`config.mk`:
```
export PLATFORM = ihp-sg13g2
export DESIGN_NAME = mesi_snoopy_controller
export DESIGN_NICKNAME = d
export VERILOG_FILES = /design/src/rtl/mesi_pkg.sv /design/src/rtl/mesi_state_array.sv /design/src/rtl/mesi_snoopy_controller.sv
export SDC_FILE = /design/constraint.sdc
export NUM_CORES = 1
export LEC_CHECK = 0
export ABC_AREA = 1
export ABC_CLOCK_PERIOD_IN_PS = 14800
export BUFFER_PORTS_ARGS = -buffer_cell sg13g2_buf_2
export CORE_MARGIN = 24
export CORE_UTILIZATION = 37
export CTS_CLUSTER_SIZE = 5
export DETAILED_ROUTE_END_ITERATION = 10
export GPL_ROUTABILITY_DRIVEN = 0
export HOLD_SLACK_MARGIN = 0.08
export SYNTH_ARGS = -nofsm -noshare
export SYNTH_HDL_FRONTEND = slang
export SYNTH_SLANG_ARGS = --single-unit
```
`constraint.sdc`:
```
create_clock -name clock -period 14.8 [get_ports clock]
set_clock_uncertainty 0.05 [all_clocks]
set_input_delay 2.22 -clock clock [delete_from_list [all_inputs] [get_ports clock]]
set_output_delay 2.22 -clock clock [all_outputs]
set_load 0.01 [all_outputs]
```
`src/rtl/mesi_pkg.sv`:
```
// Shared types and pure protocol helpers for the MESI snoopy controller.
package mesi_pkg;

    typedef enum logic [1:0] {
        INVALID   = 2'd0,
        SHARED    = 2'd1,
        EXCLUSIVE = 2'd2,
        MODIFIED  = 2'd3
    } state_t;

    typedef enum logic [2:0] {
        BUS_NONE           = 3'd0,
        BUS_READ           = 3'd1,
        BUS_READ_EXCLUSIVE = 3'd2,
        BUS_INVALIDATE     = 3'd3,
        BUS_WRITEBACK      = 3'd4
    } bus_command_t;

    typedef enum logic [1:0] {
        IDLE,
        REQUEST,
        BUSY,
        DONE
    } fsm_state_t;

    function automatic state_t snoop_next_state(input state_t state,
                                                input bus_command_t command);
        snoop_next_state = state;
        case (command)
            BUS_READ:
                if (state != INVALID) snoop_next_state = SHARED;
            BUS_READ_EXCLUSIVE, BUS_INVALIDATE:
                snoop_next_state = INVALID;
            default: ;
        endcase
    endfunction

    function automatic logic cpu_hit_permitted(input state_t state,
                                               input logic write);
        return (state != INVALID) &&
               (!write || state == EXCLUSIVE || state == MODIFIED);
    endfunction

endpackage

```
`src/rtl/mesi_state_array.sv`:
```
// Direct-mapped tag/state store with separate CPU and snoop ports.
module mesi_state_array
    import mesi_pkg::*;
#(
    parameter int INDEX_WIDTH = 4,
    parameter int TAG_WIDTH   = 12
) (
    input  logic                   clock,
    input  logic                   reset,
    input  logic [INDEX_WIDTH-1:0] cpu_index,
    output logic [TAG_WIDTH-1:0]   cpu_tag,
    output state_t                 cpu_state,
    input  logic [INDEX_WIDTH-1:0] snoop_index,
    output logic [TAG_WIDTH-1:0]   snoop_tag,
    output state_t                 snoop_state,
    input  logic                   cpu_update,
    input  logic [INDEX_WIDTH-1:0] cpu_update_index,
    input  logic [TAG_WIDTH-1:0]   cpu_update_tag,
    input  state_t                 cpu_update_state,
    input  logic                   snoop_update,
    input  logic [INDEX_WIDTH-1:0] snoop_update_index,
    input  state_t                 snoop_update_state
);

    localparam int LINES = 2 ** INDEX_WIDTH;

    logic [TAG_WIDTH-1:0] tags   [LINES];
    state_t               states [LINES];

    assign cpu_tag     = tags[cpu_index];
    assign cpu_state   = states[cpu_index];
    assign snoop_tag   = tags[snoop_index];
    assign snoop_state = states[snoop_index];

    // Snoop write is applied last so it wins on a shared index.
    always_ff @(posedge clock or posedge reset) begin
        if (reset) begin
            for (int i = 0; i < LINES; i++) begin
                tags[i]   <= '0;
                states[i] <= INVALID;
            end
        end else begin
            if (cpu_update) begin
                tags[cpu_update_index]   <= cpu_update_tag;
                states[cpu_update_index] <= cpu_update_state;
            end
            if (snoop_update) states[snoop_update_index] <= snoop_update_state;
        end
    end

endmodule

```
`src/rtl/mesi_snoopy_controller.sv`:
```
// MESI invalidate controller: CPU lookup, bus sequencing and snoop replies
// for one direct-mapped private cache.
module mesi_snoopy_controller
    import mesi_pkg::*;
#(
    parameter  int ADDRESS_WIDTH = 16,
    parameter  int INDEX_WIDTH   = 4,
    localparam int TAG_WIDTH     = ADDRESS_WIDTH - INDEX_WIDTH
) (
    input  logic                     clock,
    input  logic                     reset,
    input  logic                     cpu_valid,
    input  logic                     cpu_write,
    input  logic [ADDRESS_WIDTH-1:0] cpu_address,
    output logic                     cpu_ready,
    output logic                     cpu_done,
    output logic                     bus_request,
    input  logic                     bus_grant,
    output bus_command_t             bus_command,
    output logic [ADDRESS_WIDTH-1:0] bus_address,
    input  logic                     bus_shared,
    input  logic                     bus_done,
    input  logic                     snoop_valid,
    input  logic [2:0]               snoop_command,
    input  logic [ADDRESS_WIDTH-1:0] snoop_address,
    output logic                     snoop_shared,
    output logic                     snoop_flush,
    output logic                     snoop_ack
);

    fsm_state_t               fsm, fsm_next;
    bus_command_t             command_q, command_next;
    bus_command_t             fetch_q, fetch_next;
    logic [ADDRESS_WIDTH-1:0] request_address, request_next;
    logic [ADDRESS_WIDTH-1:0] victim_address, victim_next;
    logic                     hit_q, hit_next;

    logic [TAG_WIDTH-1:0]     line_tag, snoop_line_tag;
    state_t                   line_state, snoop_line_state;
    logic                     cpu_update;
    logic [INDEX_WIDTH-1:0]   update_index;
    logic [TAG_WIDTH-1:0]     update_tag;
    state_t                   update_state;

    bus_command_t snoop_op;
    logic         cpu_hit, accept;
    logic         snoop_hit, snoop_responds, snoop_flushes, snoop_kills;

    mesi_state_array #(
        .INDEX_WIDTH(INDEX_WIDTH),
        .TAG_WIDTH  (TAG_WIDTH)
    ) u_array (
        .clock             (clock),
        .reset             (reset),
        .cpu_index         (cpu_address[INDEX_WIDTH-1:0]),
        .cpu_tag           (line_tag),
        .cpu_state         (line_state),
        .snoop_index       (snoop_address[INDEX_WIDTH-1:0]),
        .snoop_tag         (snoop_line_tag),
        .snoop_state       (snoop_line_state),
        .cpu_update        (cpu_update),
        .cpu_update_index  (update_index),
        .cpu_update_tag    (update_tag),
        .cpu_update_state  (update_state),
        .snoop_update      (snoop_responds),
        .snoop_update_index(snoop_address[INDEX_WIDTH-1:0]),
        .snoop_update_state(snoop_next_state(snoop_line_state, snoop_op))
    );

    assign snoop_op  = bus_command_t'(snoop_command);
    assign snoop_hit = snoop_valid && snoop_line_state != INVALID &&
                       snoop_line_tag == snoop_address[ADDRESS_WIDTH-1:INDEX_WIDTH];
    assign snoop_responds = snoop_hit && (snoop_op == BUS_READ ||
                            snoop_op == BUS_READ_EXCLUSIVE ||
                            snoop_op == BUS_INVALIDATE);
    assign snoop_flushes  = snoop_responds && snoop_line_state == MODIFIED;
    assign snoop_kills    = snoop_responds && snoop_op != BUS_READ;

    assign cpu_hit   = line_state != INVALID &&
                       line_tag == cpu_address[ADDRESS_WIDTH-1:INDEX_WIDTH];
    assign cpu_ready = fsm == IDLE && !snoop_valid && !reset;
    assign accept    = cpu_valid && cpu_ready;

    assign cpu_done    = hit_q || fsm == DONE;
    assign bus_request = fsm == REQUEST || fsm == BUSY;
    assign bus_command = (fsm == BUSY && bus_grant) ? command_q : BUS_NONE;
    assign bus_address = (command_q == BUS_WRITEBACK) ? victim_address
                                                      : request_address;

    always_comb begin
        fsm_next     = fsm;
        command_next = command_q;
        fetch_next   = fetch_q;
        request_next = request_address;
        victim_next  = victim_address;
        hit_next     = 1'b0;
        cpu_update   = 1'b0;
        update_index = request_address[INDEX_WIDTH-1:0];
        update_tag   = request_address[ADDRESS_WIDTH-1:INDEX_WIDTH];
        update_state = INVALID;
        unique case (fsm)
            IDLE: if (accept) begin
                request_next = cpu_address;
                victim_next  = {line_tag, cpu_address[INDEX_WIDTH-1:0]};
                fetch_next   = cpu_write ? BUS_READ_EXCLUSIVE : BUS_READ;
                if (cpu_hit && cpu_hit_permitted(line_state, cpu_write)) begin
                    hit_next = 1'b1;
                    if (cpu_write) begin
                        cpu_update   = 1'b1;
                        update_index = cpu_address[INDEX_WIDTH-1:0];
                        update_tag   = cpu_address[ADDRESS_WIDTH-1:INDEX_WIDTH];
                        update_state = MODIFIED;
                    end
                end else begin
                    fsm_next = REQUEST;
                    if (cpu_hit)
                        command_next = BUS_INVALIDATE;
                    else if (line_state == MODIFIED)
                        command_next = BUS_WRITEBACK;
                    else
                        command_next = cpu_write ? BUS_READ_EXCLUSIVE : BUS_READ;
                end
            end
            REQUEST: begin
                // A snoop may steal the line before we own the bus.
                if (command_q == BUS_INVALIDATE && snoop_kills &&
                    snoop_address == request_address)
                    command_next = BUS_READ_EXCLUSIVE;
                if (command_q == BUS_WRITEBACK && snoop_flushes &&
                    snoop_address == victim_address)
                    command_next = fetch_q;
                if (bus_grant) fsm_next = BUSY;
            end
            BUSY: if (bus_grant && bus_done) begin
                cpu_update = 1'b1;
                if (command_q == BUS_WRITEBACK) begin
                    update_tag   = victim_address[ADDRESS_WIDTH-1:INDEX_WIDTH];
                    update_state = INVALID;
                    command_next = fetch_q;
                    fsm_next     = REQUEST;
                end else begin
                    update_state = (command_q != BUS_READ) ? MODIFIED :
                                   bus_shared ? SHARED : EXCLUSIVE;
                    fsm_next     = DONE;
                end
            end
            DONE: fsm_next = IDLE;
            default: fsm_next = IDLE;
        endcase
    end

    always_ff @(posedge clock or posedge reset) begin
        if (reset) begin
            fsm             <= IDLE;
            command_q       <= BUS_NONE;
            fetch_q         <= BUS_NONE;
            request_address <= '0;
            victim_address  <= '0;
            hit_q           <= 1'b0;
            snoop_ack       <= 1'b0;
            snoop_shared    <= 1'b0;
            snoop_flush     <= 1'b0;
        end else begin
            fsm             <= fsm_next;
            command_q       <= command_next;
            fetch_q         <= fetch_next;
            request_address <= request_next;
            victim_address  <= victim_next;
            hit_q           <= hit_next;
            snoop_ack       <= snoop_valid;
            snoop_shared    <= snoop_responds;
            snoop_flush     <= snoop_flushes;
        end
    end

endmodule
```
`ihp-sg13g2_excerpts/config.mk`:
```
# Excerpt of ihp-sg13g2/config.mk
# A value set with ?= is a default, which the design's own settings replace.
export DONT_USE_CELLS += \
sg13g2_lgcp_1 \
sg13g2_sighold \
sg13g2_slgcp_1 \
sg13g2_dfrbp_2
export IO_PLACER_V ?= Metal2
export IO_PLACER_H ?= Metal3
export CORE_MARGIN ?= 17.5
export PLACE_DENSITY ?= 0.65
export MIN_ROUTING_LAYER    ?= Metal2
export MAX_ROUTING_LAYER    ?= Metal5
```
`ihp-sg13g2_excerpts/tech.lef`:
```
# Excerpt of ihp-sg13g2/lef/sg13g2_tech.lef
LAYER Metal2
  TYPE ROUTING ;
  DIRECTION VERTICAL ;
  PITCH 0.48 ;
  WIDTH 0.20 ;
END Metal2
LAYER Metal3
  TYPE ROUTING ;
  DIRECTION HORIZONTAL ;
  PITCH 0.42 ;
  WIDTH 0.20 ;
END Metal3
LAYER Metal4
  TYPE ROUTING ;
  DIRECTION VERTICAL ;
  PITCH 0.48 ;
  WIDTH 0.20 ;
END Metal4
LAYER Metal5
  TYPE ROUTING ;
  DIRECTION HORIZONTAL ;
  PITCH 0.42 ;
  WIDTH 0.20 ;
END Metal5
# Excerpt of ihp-sg13g2/lef/sg13g2_stdcell.lef
SITE CoreSite
  CLASS CORE ;
  SIZE 0.48 BY 3.78 ;
END CoreSite
```
`ihp-sg13g2_excerpts/setRC.tcl`:
```
# Excerpt of ihp-sg13g2/setRC.tcl
# kohm/um and pF/um, for estimates until the routed wires are extracted.
set_layer_rc -layer Metal2 -resistance 2.53519E-03 -capacitance 1.69121E-04
set_layer_rc -layer Metal3 -resistance 1.54329E-03 -capacitance 1.82832E-04
set_layer_rc -layer Metal4 -resistance 6.31424E-04 -capacitance 1.66454E-04
set_layer_rc -layer Metal5 -resistance 6.84051E-04 -capacitance 8.57431E-05
set_wire_rc -signal -resistance 2.07259E-03 -capacitance 1.73072E-04
set_wire_rc -clock -resistance 2.48603E-03 -capacitance 1.44812E-04
```
`ihp-sg13g2_excerpts/cells.lib`:
```
/* Excerpt of the cell library that the flow read, with its values unchanged. Cells: for some kinds
   of gate, the type with the most instances after synthesis of the first run. It also covers part
   of the worst setup path after synthesis of the first run. Some of that path's arcs have their
   delay table, in full. Other cells, attributes and tables are omitted. */
/* ihp-sg13g2/lib/sg13g2_stdcell_typ_1p20V_25C.lib */
library (sg13g2_stdcell_typ_1p20V_25C) {
  delay_model : table_lookup;
  capacitive_load_unit (1,pf);
  leakage_power_unit : "1pW";
  time_unit : "1ns";
  voltage_unit : "1V";
  nom_temperature : 25;
  nom_voltage : 1.2;
  operating_conditions (sg13g2_stdcell_typ_1p20V_25C) {
    process : 1;
    temperature : 25;
    voltage : 1.2;
  }
  lu_table_template (TIMING_DELAY_7x7ds1) {
    variable_1 : input_net_transition;
    variable_2 : total_output_net_capacitance;
  }
  cell (sg13g2_a21oi_1) {
    area : 9.072;
    cell_leakage_power : 114.477;
    pin (Y) {
      direction : "output";
      function : "!((A1*A2)+B1)";
    }
    pin (A1) {
      direction : "input";
      capacitance : 0.00301392;
    }
    pin (A2) {
      direction : "input";
      capacitance : 0.00304949;
    }
    pin (B1) {
      direction : "input";
      capacitance : 0.00287829;
    }
  }
  cell (sg13g2_dfrbpq_1) {
    area : 48.9888;
    cell_leakage_power : 510.516;
    pin (Q) {
      direction : "output";
      function : "IQ";
    }
    pin (CLK) {
      direction : "input";
      capacitance : 0.00276968;
    }
    pin (D) {
      direction : "input";
      capacitance : 0.00141962;
    }
    pin (RESET_B) {
      direction : "input";
      capacitance : 0.00508666;
    }
    ff (IQ,IQN) {
      clear : "RESET_B'";
      clocked_on : "CLK";
      next_state : "D";
    }
  }
  cell (sg13g2_inv_1) {
    area : 5.4432;
    cell_leakage_power : 63.0032;
    pin (Y) {
      direction : "output";
      function : "!(A)";
      timing () {
        related_pin : "A";
        timing_sense : negative_unate;
        timing_type : combinational;
        cell_fall (TIMING_DELAY_7x7ds1) {
          index_1 ("0.0186, 0.0966, 0.174, 0.3294, 0.6408, 1.263, 2.5074");
          index_2 ("0.001, 0.0234, 0.039, 0.0648, 0.108, 0.18, 0.3");
          values ( \
            "0.0198838, 0.0721482, 0.106608, 0.163526, 0.258838, 0.417664, 0.68239", \
            "0.0396842, 0.11785, 0.155482, 0.21366, 0.309006, 0.467732, 0.732414", \
            "0.0504068, 0.151895, 0.196172, 0.259858, 0.357974, 0.517016, 0.781368", \
            "0.0639681, 0.20284, 0.259958, 0.33725, 0.447722, 0.613551, 0.87889", \
            "0.0825663, 0.278092, 0.355484, 0.457674, 0.59548, 0.788178, 1.07181", \
            "0.10692, 0.382434, 0.493138, 0.633677, 0.820791, 1.06594, 1.40599", \
            "0.138582, 0.518518, 0.678865, 0.883179, 1.1421, 1.4823, 1.92415" \
          );
        }
      }
    }
    pin (A) {
      direction : "input";
      capacitance : 0.00286745;
    }
  }
  cell (sg13g2_nand2_1) {
    area : 7.2576;
    cell_leakage_power : 81.2456;
    pin (Y) {
      direction : "output";
      function : "!(A*B)";
    }
    pin (A) {
      direction : "input";
      capacitance : 0.00288593;
    }
    pin (B) {
      direction : "input";
      capacitance : 0.00297812;
    }
  }
  cell (sg13g2_nor2_1) {
    area : 7.2576;
    cell_leakage_power : 82.9235;
    pin (Y) {
      direction : "output";
      function : "!(A+B)";
      timing () {
        related_pin : "A";
        timing_sense : negative_unate;
        timing_type : combinational;
        cell_rise (TIMING_DELAY_7x7ds1) {
          index_1 ("0.0186, 0.0966, 0.174, 0.3294, 0.6408, 1.263, 2.5074");
          index_2 ("0.001, 0.0234, 0.039, 0.0648, 0.108, 0.18, 0.3");
          values ( \
            "0.0419479, 0.172917, 0.262696, 0.410879, 0.65908, 1.07259, 1.76256", \
            "0.0656106, 0.20404, 0.294121, 0.442904, 0.691418, 1.10509, 1.79543", \
            "0.078468, 0.231196, 0.322426, 0.471306, 0.720053, 1.13415, 1.82326", \
            "0.0942048, 0.278964, 0.376611, 0.528871, 0.778382, 1.19248, 1.88214", \
            "0.113173, 0.354733, 0.468592, 0.635964, 0.89528, 1.31255, 2.0027", \
            "0.138483, 0.462657, 0.607311, 0.806095, 1.09842, 1.54006, 2.23976", \
            "0.171975, 0.607649, 0.801928, 1.06065, 1.41535, 1.92632, 2.68189" \
          );
        }
      }
    }
    pin (A) {
      direction : "input";
      capacitance : 0.00304068;
    }
    pin (B) {
      direction : "input";
      capacitance : 0.00291906;
    }
  }
}
```
Use of the excerpt's cells after synthesis of the first run
{"cell_type": "nand2_1", "n": 400, "area_um2": 2903.0}
{"cell_type": "nor2_1", "n": 289, "area_um2": 2097.4}
{"cell_type": "inv_1", "n": 289, "area_um2": 1573.1}
{"cell_type": "dfrbpq_1", "n": 263, "area_um2": 12884.1}
{"cell_type": "a21oi_1", "n": 209, "area_um2": 1896.0}
{"cell_type": "types not in the excerpt (30)", "n": 958, "area_um2": 10902.7}
{"cell_type": "total", "n": 2408, "area_um2": 32256.4}

Slew, load and delay along the worst setup path after synthesis of the first run
Ideal clock, no wire load.
{"block": "synth_launch", "kind": "input-to-output", "port_arrival_ns": 2.2200}
{"cell_type": "inv_1", "pins": "A to Y", "edge_in_out": "rise to fall", "input_slew_ns": 0.0000, "fanout": 2, "output_load_pF": 0.0059, "arc_delay_ns": 0.0253}
{"cell_type": "nor2_1", "pins": "A to Y", "edge_in_out": "fall to rise", "input_slew_ns": 0.0211, "fanout": 1, "output_load_pF": 0.0029, "arc_delay_ns": 0.0540}
{"cell_type": "inv_1", "pins": "A to Y", "edge_in_out": "rise to fall", "input_slew_ns": 0.0482, "fanout": 4, "output_load_pF": 0.0114, "arc_delay_ns": 0.0562}
{"cell_type": "nor2_1", "pins": "B to Y", "edge_in_out": "fall to rise", "input_slew_ns": 0.0458, "fanout": 1, "output_load_pF": 0.0100, "arc_delay_ns": 0.0984}
{"block": "synth_path_end", "arrival_ns": 2.4538, "required_time_ns": 12.5300, "path_slack_ns": 10.0762}

==> metrics.md, run 1 <==
| Metric | Value |
|---|---|
| # diodes | `0` |
| Drt pass-1 iters | `5` |
| Final Cycle Share | `0.413` |
| GR Overflow Total | `0` |
| First-pass GRT wire length | `124,000 um` |
| Worst Max-Slew Pin Slew | `0.636 ns` |
| CTS H-tree lvls | `3` |
| Hold Vio Cnt, Final | `0` |
| CTS Buf Count | `62` |
| CTS tree | `done` |
| CTS max path bufs | `3` |
| Die Y | `343 um` |
| Kind of critical path | `in -> reg` |
| Largest net degree at the start of global routing | `9` |
| RSZ-0062 raised after global routing | `no` |
| Root buf cell | `buf_16` |
| Largest cells by area after synthesis | `dfrbpq_1, nand2_1, nor2_1` |
| Placement Cell Area | `31,400 sq um` |
| DIE AREA | `118,000 sq um` |
| # DRC | `0` |
| Hold Buf Count CTS | `0` |
| Hold Path Class | `reg -> reg` |
| Mean routed wirelength per cell | `32.3 um` |
| Setup slack after layout | `8.68 ns` |
| Worst setup EP type | `register` |
| Most common cell after layout, fill and taps aside | `nand2_1` |
| Synth Warn # | `1` |
| Req. time, crit path | `14.90 ns` |
| Cell Pwr Density | `86.6 nW/um^2` |
| Main flop type after synthesis | `dfrbpq_1` |
| Slew Viols, Final | `0` |
| VDD IR max | `2.54 mV` |
| Core area | `85,900 sq um` |
| Total power | `0.00297 W` |
| CP Launch Type | `primary input` |
| Tapcells | `0` |
| Share of the synthesized area in the top cell type | `0.399` |
| Vias in the first global route | `16,700` |
| Cts repair resizes | `0` |
| Final Setup Violations | `0` |
| Worst-skew pair later-pin latency | `0.28 ns` |
| Complex-gate fraction of the synthesized area | `0.152` |
| Simple-gate share of the synthesized area | `0.284` |
| Iter 0 DRT Violations | `1,337` |
| Port bufs | `67` |
| Main combinational cell family by area after synthesis | `simple AND/OR/NAND/NOR gates` |
| FF+latch area | `12,900 sq um` |
| Clock-pin slew on the worst setup and hold paths | `0.02 ns` |
| Lkg Pwr | `3410 nW` |
| Post-CTS Setup Inserts | `0` |
| GRT Overall Usage | `0.0907` |
| Cell taking the most area after synthesis | `dfrbpq_1` |
| Yosys cell types | `35` |
| Commonest cells after routing, fill and taps aside | `nand2_1, nor2_1, inv_1` |
| Fill cell count | `5,457` |
| Die X | `343 um` |
| Multi-input logic area | `14,500 sq um` |
| Cells after Synth | `2,408` |
| Mapped Area | `32,300 sq um` |
| DP Wirelength | `65,400 um` |
| WL final | `83,200 um` |
| Synthesized area per cell | `13.4 sq um` |
| Initial core utilization | `0.375` |
| Dpl ws | `8.51 ns` |
| Max-fanout violation count | `0` |
| Crit-path max cell delay | `0.29 ns` |
| Max frequency | `163 MHz` |
| Initial antenna violation count | `0` |
| Synthesis-stage register bit count | `263` |
| Seq/Total Area, Yosys | `0.399` |
| Fraction of layout cells with a size suffix above 1 | `0.102` |
| Fin nets | `2,614` |
| Crit path top cell by count | `buf_1` |
| Clock sinks | `263` |
| Rows | `77` |
| Status | `complete, no violations` |
| Maxcap violations | `0` |
| Relative slew slack | `0.747` |
| Design Area, Final | `34,300 sq um` |
| Vias per inst | `6.69` |
| Final hold slack | `0.248 ns` |
| Area grow syn2layout | `6.46%` |
| I/O Pins | `68` |
| Multiplexer share of the synthesized area | `0.00281` |
| Data arrival, critical path | `6.22 ns` |
| Post-DRT Antenna Nets | `0` |
| XOR/XNOR share of the synthesized area | `0.00990` |
| Minimum clock period | `6.12 ns` |
| Syn_nets | `2,451` |
| Final setup TNS | `0 ns` |
| Worst Path Max Fanout | `8` |
| Slowest-stage cell, CP | `nand4_1` |
| Routed via count | `17,200` |
[final timing paths]
kind	startpoint	to	slack, ns	cells past startpoint
setup / recovery	cpu_address[2]	u_array.tags[162]	8.68	29
hold / removal	u_array.tags[83]	u_array.tags[83]	0.25	2
setup reg to reg	u_array.tags[11]	u_array.tags[162]	11.23	21
min in group asynchronous	reset	u_array.tags[141]	2.36	2
max in group asynchronous	reset	u_array.tags[19]	10.86	8
hold reg to reg	u_array.tags[83]	u_array.tags[83]	0.25	2
[cells in the mapped netlist, types with 6 or more instances]
| cell | instances |
|---|---|
| buf_2 | 38 |
| inv_1 | 289 |
| nand2_1 | 400 |
| a21oi_2 | 36 |
| nand4_1 | 22 |
| nor2_1 | 289 |
| xor2_1 | 11 |
| nand3_1 | 229 |
| inv_2 | 11 |
| xnor2_1 | 11 |
| nand2b_1 | 30 |
| nor2b_1 | 18 |
| nor3_1 | 31 |
| nand2_2 | 40 |
| a21oi_1 | 209 |
| buf_4 | 69 |
| o21ai_1 | 91 |
| buf_16 | 6 |
| nor4_1 | 8 |
| buf_8 | 56 |
| dfrbpq_1 | 263 |
| buf_1 | 40 |
| a22oi_1 | 145 |
| nor2_2 | 35 |
[report_power, final]
part	internal [W]	total [W]	switching [W]
logic	0.000235	0.000678	0.000443
clock network	0.000636	0.000908	0.000269
registers	0.00125	0.00139	0.000133
[state kept, by name (all words and copies together), names as in the netlist]
signal           cells
fsm                  2
snoop_flush          1
hit_q                1
request_address     16
fetch_q              2
u_array.tags       192
snoop_ack            1
snoop_shared         1
victim_address      12
command_q            3
u_array.states      32
[metrics by stage]
| step | util | std cells |
|---|---|---|
| 2_1_floorplan | - | 2408 |
| 3_3_place_gp | 0.365 | 2507 |
| 3_5_place_dp | 0.365 | 2507 |
| 4_1_cts | 0.400 | 2573 |
| 5_1_grt | 0.400 | 2573 |
| 6_report | 0.400 | 2573 |
[final cells by class]
cell class	count	share of cell area
Clock buffer	65	0.0858
Clock inverter	1	0.000211
Inverter	302	0.0490
Multi-Input combinational cell	1634	0.421
Sequential cell	263	0.375
Timing Repair Buffer	308	0.0686
[per-layer routing]
layer | vias to the layer above | routed length (um) | global-route usage
Metal2 | 8002 | 37700 | 0.206
Metal4 | 15 | 6180 | 0.00823
Metal5 | - | 79 | 0
Metal3 | 840 | 39300 | 0.153
Metal1 | 8362 | - | -
[critical path, delay by kind of cell]
family / cells / cell delay (ns)
simple gates: 15 / 1.64
buf+inv: 13 / 2.28
compound gates: 1 / 0.04
[cells by family (layout without fill, tap and decap cells)]
| family | count (synthesis) | in the layout |
|---|---|---|
| and+or+nand+nor | 1120 | 1120 |
| buffers and inverters | 511 | 676 |
| AOI/OAI and AO/OA | 487 | 487 |
| DFF | 263 | 263 |
| xor gates and xnor gates | 22 | 22 |
| muxes | 5 | 5 |
Note: power is estimated with default switching activity, not from simulation.
==> run 2, diff against run 1 <==
Settings changed: ABC_CLOCK_PERIOD_IN_PS 14800 to 6200.
Clock period 14.8 ns to 6.2 ns, I/O delays scaled along.
==> metrics.md, run 2 (synthesis gave the netlist of run 1 again) <==
| Metric | Value |
|---|---|
| CTS Buf Count | `62 (unchanged)` |
| Max frequency | `205 MHz` |
| CTS H-tree lvls | `3 (unchanged)` |
| WL Metal2 | `38,200 um (+1.3%)` |
| Vias in the first global route | `16,600 (-0.70%)` |
| Worst Path Max Fanout | `8 (unchanged)` |
| Die X | `343 um (unchanged)` |
| # DRC | `0 (unchanged)` |
| Cell Pwr Density | `207 nW/um^2 (+140%)` |
| Drt pass-1 iters | `5 (unchanged)` |
| Final Setup Violations | `0 (unchanged)` |
| Regs by FF count | `u_array.tags: 192 flops, u_array.states: 32 flops, request_address: 16 flops` |
| WL final | `83,100 um (-0.13%)` |
| Largest net degree at the start of global routing | `9 (unchanged)` |
| RSZ-0062 raised after global routing | `no` |
| Post-DRT Antenna Nets | `0 (unchanged)` |
| Initial antenna violation count | `0 (unchanged)` |
| CTS max path bufs | `3 (unchanged)` |
| CP Launch Type | `primary input` |
| Port bufs | `67 (unchanged)` |
| Worst-skew pair later-pin latency | `0.28 ns (about the same)` |
| Maxcap violations | `0 (unchanged)` |
| GRT Overall Usage | `0.0903 (-0.000337)` |
| Largest Register | `u_array.tags` |
| Final setup TNS | `0 ns (unchanged)` |
| Slowest-stage cell, CP | `nand2_1` |
| Post-CTS Setup Inserts | `0 (unchanged)` |
| Vias per inst | `6.76 (+1.1%)` |
| Kind of critical path | `in -> reg` |
| Final hold slack | `0.249 ns (+0.00163 ns)` |
| Lkg Pwr | `3410 nW (about the same)` |
| Core area | `85,900 sq um (unchanged)` |
| Area grow syn2layout | `6.48% (about the same)` |
| Iter 0 DRT Violations | `1,342 (+0.37%)` |
| Initial core utilization | `0.375 (unchanged)` |
| CTS tree | `done` |
| Fin nets | `2,615 (+0.038%)` |
| Rows | `77 (unchanged)` |
| Data arrival, critical path | `4.98 ns (-1.24 ns)` |
| Relative slew slack | `0.768 (+0.0216)` |
| Routed Metal3 length | `39,100 um (-0.35%)` |
| Placed Cells | `2,508 (+0.040%)` |
| DIE AREA | `118,000 sq um (unchanged)` |
| Crit-path max cell delay | `0.43 ns (+0.14 ns)` |
| GR Overflow Total | `0 (unchanged)` |
| Crit path top cell by count | `buf_1` |
| Cts repair resizes | `0 (unchanged)` |
| Highest routed layer | `Metal5` |
| Max FFs per register | `192 (unchanged)` |
| DP Wirelength | `66,100 um (+0.96%)` |
| Layout Cells excl Fill | `2,574 (+0.039%)` |
| Worst setup EP type | `register` |
| First-pass GRT wire length | `123,000 um (-0.38%)` |
| Final Cycle Share | `0.787` |
| Worst Max-Slew Pin Slew | `0.581 ns (-0.0540 ns)` |
| Hold Buf Count CTS | `0 (unchanged)` |
| Tapcells | `0 (unchanged)` |
| Most common cell after layout, fill and taps aside | `nand2_1` |
| Root buf cell | `buf_16` |
| Commonest cells after routing, fill and taps aside | `nand2_1, nor2_1, inv_1` |
| Mean routed wirelength per cell | `32.3 um (-0.17%)` |
| Fraction of layout cells with a size suffix above 1 | `0.102 (about the same)` |
| Minimum clock period | `4.88 ns` |
| Max-fanout violation count | `0 (unchanged)` |
| Metal4 wire length | `5610 um (-9.2%)` |
| Hold Path Class | `reg -> reg` |
| # diodes | `0 (unchanged)` |
| Routed via count | `17,400 (+1.1%)` |
| Clock sinks | `263 (unchanged)` |
| I/O Pins | `68 (unchanged)` |
| Slew Viols, Final | `0 (unchanged)` |
| Req. time, crit path | `6.29 ns (-8.61 ns)` |
| Status | `complete, no violations` |
| VDD IR max | `3.57 mV (+40%)` |
| Clock-pin slew on the worst setup and hold paths | `0.02 ns (about the same)` |
| Die Y | `343 um (unchanged)` |
| Hold Vio Cnt, Final | `0 (unchanged)` |
## run 2: cell count changes in the layout (fill, tap and decap cells not counted), sizes merged
cell  change
buf       +1
## run 2: layout make-up
class	count	area [sq um]
clock buffers	65	2950
inverters	302	1680
repair buffers	309	2360
multi-input cells	1634	14500
flip-flops and latches	263	12900
fillers	5470	51600
clock inverters	1	7.26
## run 2: critical path, delay by kind of cell
| family | cells | cell delay, ns |
|---|---|---|
| simple gates | 14 | 1.76 |
| compound gates | 2 | 0.17 |
| buf+inv | 11 | 2.09 |
## run 2: final timing paths
kind,cells after the start,slack (ns),to,start
setup / recovery,27,1.32,u_array.tags[3],cpu_address[2]
hold / removal,2,0.25,u_array.tags[22],u_array.tags[22]
setup reg to reg,20,2.94,u_array.tags[3],u_array.tags[32]
hold reg to reg,2,0.25,u_array.tags[22],u_array.tags[22]
max in group asynchronous,7,3.77,u_array.tags[51],reset
min in group asynchronous,3,1.17,victim_address[5],reset
## run 2: stage by stage
| stage | instance area, sq um | power, W | utilization | worst slack (ns) |
|---|---|---|---|---|
| floorplan | 32300 | 0.00445 | - | 0.570 |
| global placement | 31400 | 0.00486 | 0.365 | 1.25 |
| detailed placement | 31400 | 0.00489 | 0.365 | 1.20 |
| CTS | 34400 | 0.00705 | 0.400 | 1.49 |
| global route | 34400 | 0.00737 | 0.400 | 1.08 |
| finish | 34400 | 0.00710 | 0.400 | 1.32 |
## run 2: where the power goes
part / switching, W / internal (W)
clock network: 0.000649 / 0.00152
registers: 0.000315 / 0.00299
logic: 0.00106 / 0.000561
## run 2: layer usage
metal | track usage | vias up
Metal5 | 0 | -
Metal2 | 0.209 | 8230
Metal3 | 0.152 | 828
Metal4 | 0.00606 | 12
Metal1 | - | 8339
==> run 3, diff against run 2 <==
Settings changed: ABC_AREA 1 to 0, ABC_CLOCK_PERIOD_IN_PS 6200 to 4700.
Clock period 6.2 ns to 4.7 ns, I/O delays scaled along.
==> metrics.md, run 3 <==
| Metric | Value |
|---|---|
| Syn_nets | `1,488 (-39%)` |
| Regs by FF count | `u_array.tags: 192 flops, u_array.states: 32 flops, request_address: 16 flops` |
| CTS H-tree lvls | `3 (unchanged)` |
| Relative slew slack | `0.747 (-0.0211)` |
| Sequential share of power | `0.480 (+0.014)` |
| Hold Buf Count CTS | `0 (unchanged)` |
| Worst r2r src | `u_array.tags[56]` |
| CTS max path bufs | `3 (unchanged)` |
| Area grow syn2layout | `8.56%` |
| Layout Cells excl Fill | `1,591 (-38%)` |
| Clk pwr share | `0.386 (+0.080)` |
| Commonest cells after routing, fill and taps aside | `mux2_1, dfrbpq_1, buf_1` |
| Main flop type after synthesis | `dfrbpq_1` |
| Initial core utilization | `0.377 (+0.00130)` |
| Metal4 wire length | `3440 um (-39%)` |
| Drt pass-1 iters | `5 (unchanged)` |
| Slowest-stage cell, CP | `nor3_2` |
| # DRC | `0 (unchanged)` |
| Iter 0 DRT Violations | `864 (-36%)` |
| Most common cell after layout, fill and taps aside | `mux2_1` |
| Synth top cells by count | `mux2_1, dfrbpq_1, mux4_1` |
| Data arrival, critical path | `4.12 ns (-0.86 ns)` |
| Status | `complete, no violations` |
| # diodes | `0 (unchanged)` |
| XOR/XNOR share of the synthesized area | `0.0252 (+0.0153)` |
| Final hold slack | `0.253 ns (+0.00395 ns)` |
| Final Cycle Share | `0.856` |
| RSZ-0062 raised after global routing | `no` |
| Top-count cell post-synth | `mux2_1` |
| VDD IR max | `6.60 mV (+85%)` |
| Cts repair resizes | `0 (unchanged)` |
| First-pass GRT wire length | `105,000 um (-15%)` |
| Synth Warn # | `1 (unchanged)` |
| NetSw | `0.00150 W (-26%)` |
| Hold Vio Cnt, Final | `0 (unchanged)` |
| Synthesized area per cell | `20.8 sq um (+55%)` |
| Worst Reg-to-Reg Cells | `11 (-45%)` |
| Largest net degree at the start of global routing | `9 (unchanged)` |
| Complex-gate fraction of the synthesized area | `0.0566 (-0.0951)` |
| Hold path endpoint | `fetch_q[0]` |
| Vias per inst | `7.74 (+14%)` |
| Reg-to-reg slack, setup | `1.76 ns (-1.18 ns)` |
| Lkg Pwr | `3170 nW (-6.9%)` |
| Clock sinks | `263 (unchanged)` |
| CTS tree | `done` |
| WL Metal2 | `35,400 um (-7.3%)` |
| Crit-path max cell delay | `0.40 ns (-0.03 ns)` |
| Port bufs | `67 (unchanged)` |
| Kind of critical path | `in -> reg` |
| I/O Pins | `68 (unchanged)` |
| Final Setup Violations | `0 (unchanged)` |
| Worst Path Max Fanout | `8 (unchanged)` |
| Routed Metal3 length | `34,300 um (-12%)` |
| Cell Chain, Critical Path | `buf_2 -> buf_4 -> buf_1 -> buf_1 -> mux4_1 -> nand4_1 -> nand4_1 -> xnor2_1 -> nand4_1 -> nor3_2 -> nand3_1 -> nand2b_2 -> buf_2 -> mux2_1` |
| Clock-pin slew on the worst setup and hold paths | `0.02 ns (about the same)` |
| Combinational share of power | `0.134 (-0.094)` |
| Placed Cells | `1,525 (-39%)` |
| RR Endpoint | `u_array.tags[185]` |
| Mapped Area | `30,000 sq um (-7.0%)` |
| Fin nets | `1,632 (-38%)` |
| Minimum clock period | `4.02 ns` |
| Cell taking the most area after synthesis | `dfrbpq_1` |
| Max frequency | `249 MHz` |
| Share of the synthesized area in the top cell type | `0.429 (+0.0301)` |
| Slew Viols, Final | `0 (unchanged)` |
| Main combinational cell family by area after synthesis | `multiplexers` |
| Finished Core Util | `0.409 (+0.00922)` |
| CP Launch Type | `primary input` |
| Maxcap violations | `0 (unchanged)` |
| Tapcells | `0 (unchanged)` |
| GRT Overall Usage | `0.0846 (-0.00574)` |
| Max FFs per register | `192 (unchanged)` |
| Die Y | `333 um (-3.1%)` |
| Sw Ratio | `0.204 (-0.0809)` |
| Post-DRT Antenna Nets | `0 (unchanged)` |
| Crit path top cell by count | `nand4_1` |
| Min-delay src | `fetch_q[0]` |
| Cell Pwr Density | `226 nW/um^2 (+9.4%)` |
| Max-fanout violation count | `0 (unchanged)` |
| Worst Max-Slew Pin Slew | `0.634 ns (+0.0529 ns)` |
| Synthesis-stage register bit count | `263 (unchanged)` |
| CTS Buf Count | `62 (unchanged)` |
| Fraction of layout cells with a size suffix above 1 | `0.109 (+0.00656)` |
| Cell Int Power | `0.00586 W (+15%)` |
| Simple-gate share of the synthesized area | `0.115 (-0.169)` |
| Req. time, crit path | `4.80 ns (-1.49 ns)` |
| DIE AREA | `111,000 sq um (-6.0%)` |
| Post-CTS Setup Inserts | `0 (unchanged)` |
| Final setup TNS | `0 ns (unchanged)` |
| Rows | `74 (-3.9%)` |
| Worst setup EP type | `register` |
| Largest cells by area after synthesis | `dfrbpq_1, mux2_1, mux4_1` |
| Routed via count | `12,300 (-29%)` |
| Yosys cell types | `40 (+14%)` |
| Vias in the first global route | `12,600 (-24%)` |
| Hold Path Class | `reg -> reg` |
| Initial antenna violation count | `0 (unchanged)` |
| Cells after Synth | `1,445 (-40%)` |
| Multiplexer share of the synthesized area | `0.289 (+0.286)` |
| Mean routed wirelength per cell | `46.1 um (+43%)` |
| GR Overflow Total | `0 (unchanged)` |
| Seq/Total Area, Yosys | `0.429 (+0.0301)` |
| WL final | `73,300 um (-12%)` |
| Largest Register | `u_array.tags` |
| Die X | `333 um (-3.1%)` |
| DP Wirelength | `56,500 um (-14%)` |
| Root buf cell | `buf_16` |
| Core area | `79,600 sq um (-7.3%)` |
| Worst-skew pair later-pin latency | `0.28 ns (about the same)` |
| WHS Path Cells | `2 (unchanged)` |
==> run 3: changes by cell type in the layout (fill, tap and decap cells not counted), moves of 179 or more <==
cell,previous run,this run
nand3_1,229,34
mux2_1,5,304
nor2_1,289,70
a21oi_1,209,30
nand2_1,400,74
inv_1,289,29
==> run 3: how the worst max path moves through the flow <==
stage                              to      startpoint  cells past startpoint
finish              u_array.tags[185]  cpu_address[2]                     14
CTS                  u_array.tags[64]  cpu_address[2]                     15
global placement     u_array.tags[16]  cpu_address[2]                     15
floorplan                command_q[0]           reset                      1
global route         u_array.tags[64]  cpu_address[2]                     15
detailed placement   u_array.tags[40]  cpu_address[2]                     15
==> run 3: per-layer routing <==
metal	vias up	track usage	part of all wire
Metal2	6122	0.196	0.48
Metal5	-	0	0.0022
Metal1	5747	-	-
Metal3	430	0.142	0.47
Metal4	18	0.00552	0.047
==> run 3: cell families after synthesis <==
family,after synthesis
buf+inv,198
compound gates,159
simple gates,386
xor+xnor,52
flops,263
mux,387
==> run 3: critical path: cells and delay by family <==
| family | cells | cell delay [ns] |
|---|---|---|
| buffers and inverters | 5 | 1.08 |
| AND/OR/NAND/NOR | 6 | 1.64 |
| multiplexers | 2 | 0.52 |
| XOR/XNOR | 1 | 0.16 |
==> run 3: power groups by stage <==
stage | Sequential (W) | Clock [W] | Combinational [W]
3_3_place_gp | 0.00355 | 0 | 0.000966
4_1_cts | 0.00353 | 0.00283 | 0.000980
2_1_floorplan | 0.00349 | 0 | 0.000765
6_report | 0.00353 | 0.00284 | 0.000989
3_5_place_dp | 0.00355 | 0 | 0.000975
5_1_grt | 0.00355 | 0.00293 | 0.00106
==> run 3: through the flow <==
stage | worst slack (ns) | cell area (sq um) | power [W]
after floorplan | 1.49 | 30000 | 0.00426
after global placement | 0.507 | 29600 | 0.00451
after detailed placement | 0.423 | 29600 | 0.00453
after CTS | 0.741 | 32600 | 0.00734
after global routing | 0.519 | 32600 | 0.00754
final | 0.677 | 32600 | 0.00736
==> run 3: layout make-up <==
class                   instances  area (sq um)
fillers                      4635         47100
clock inverters                 1          7.26
multi-input cells             984         14600
inverters                      32           180
flip-flops and latches        263         12900
clock buffers                  65          2950
repair buffers                246          1990
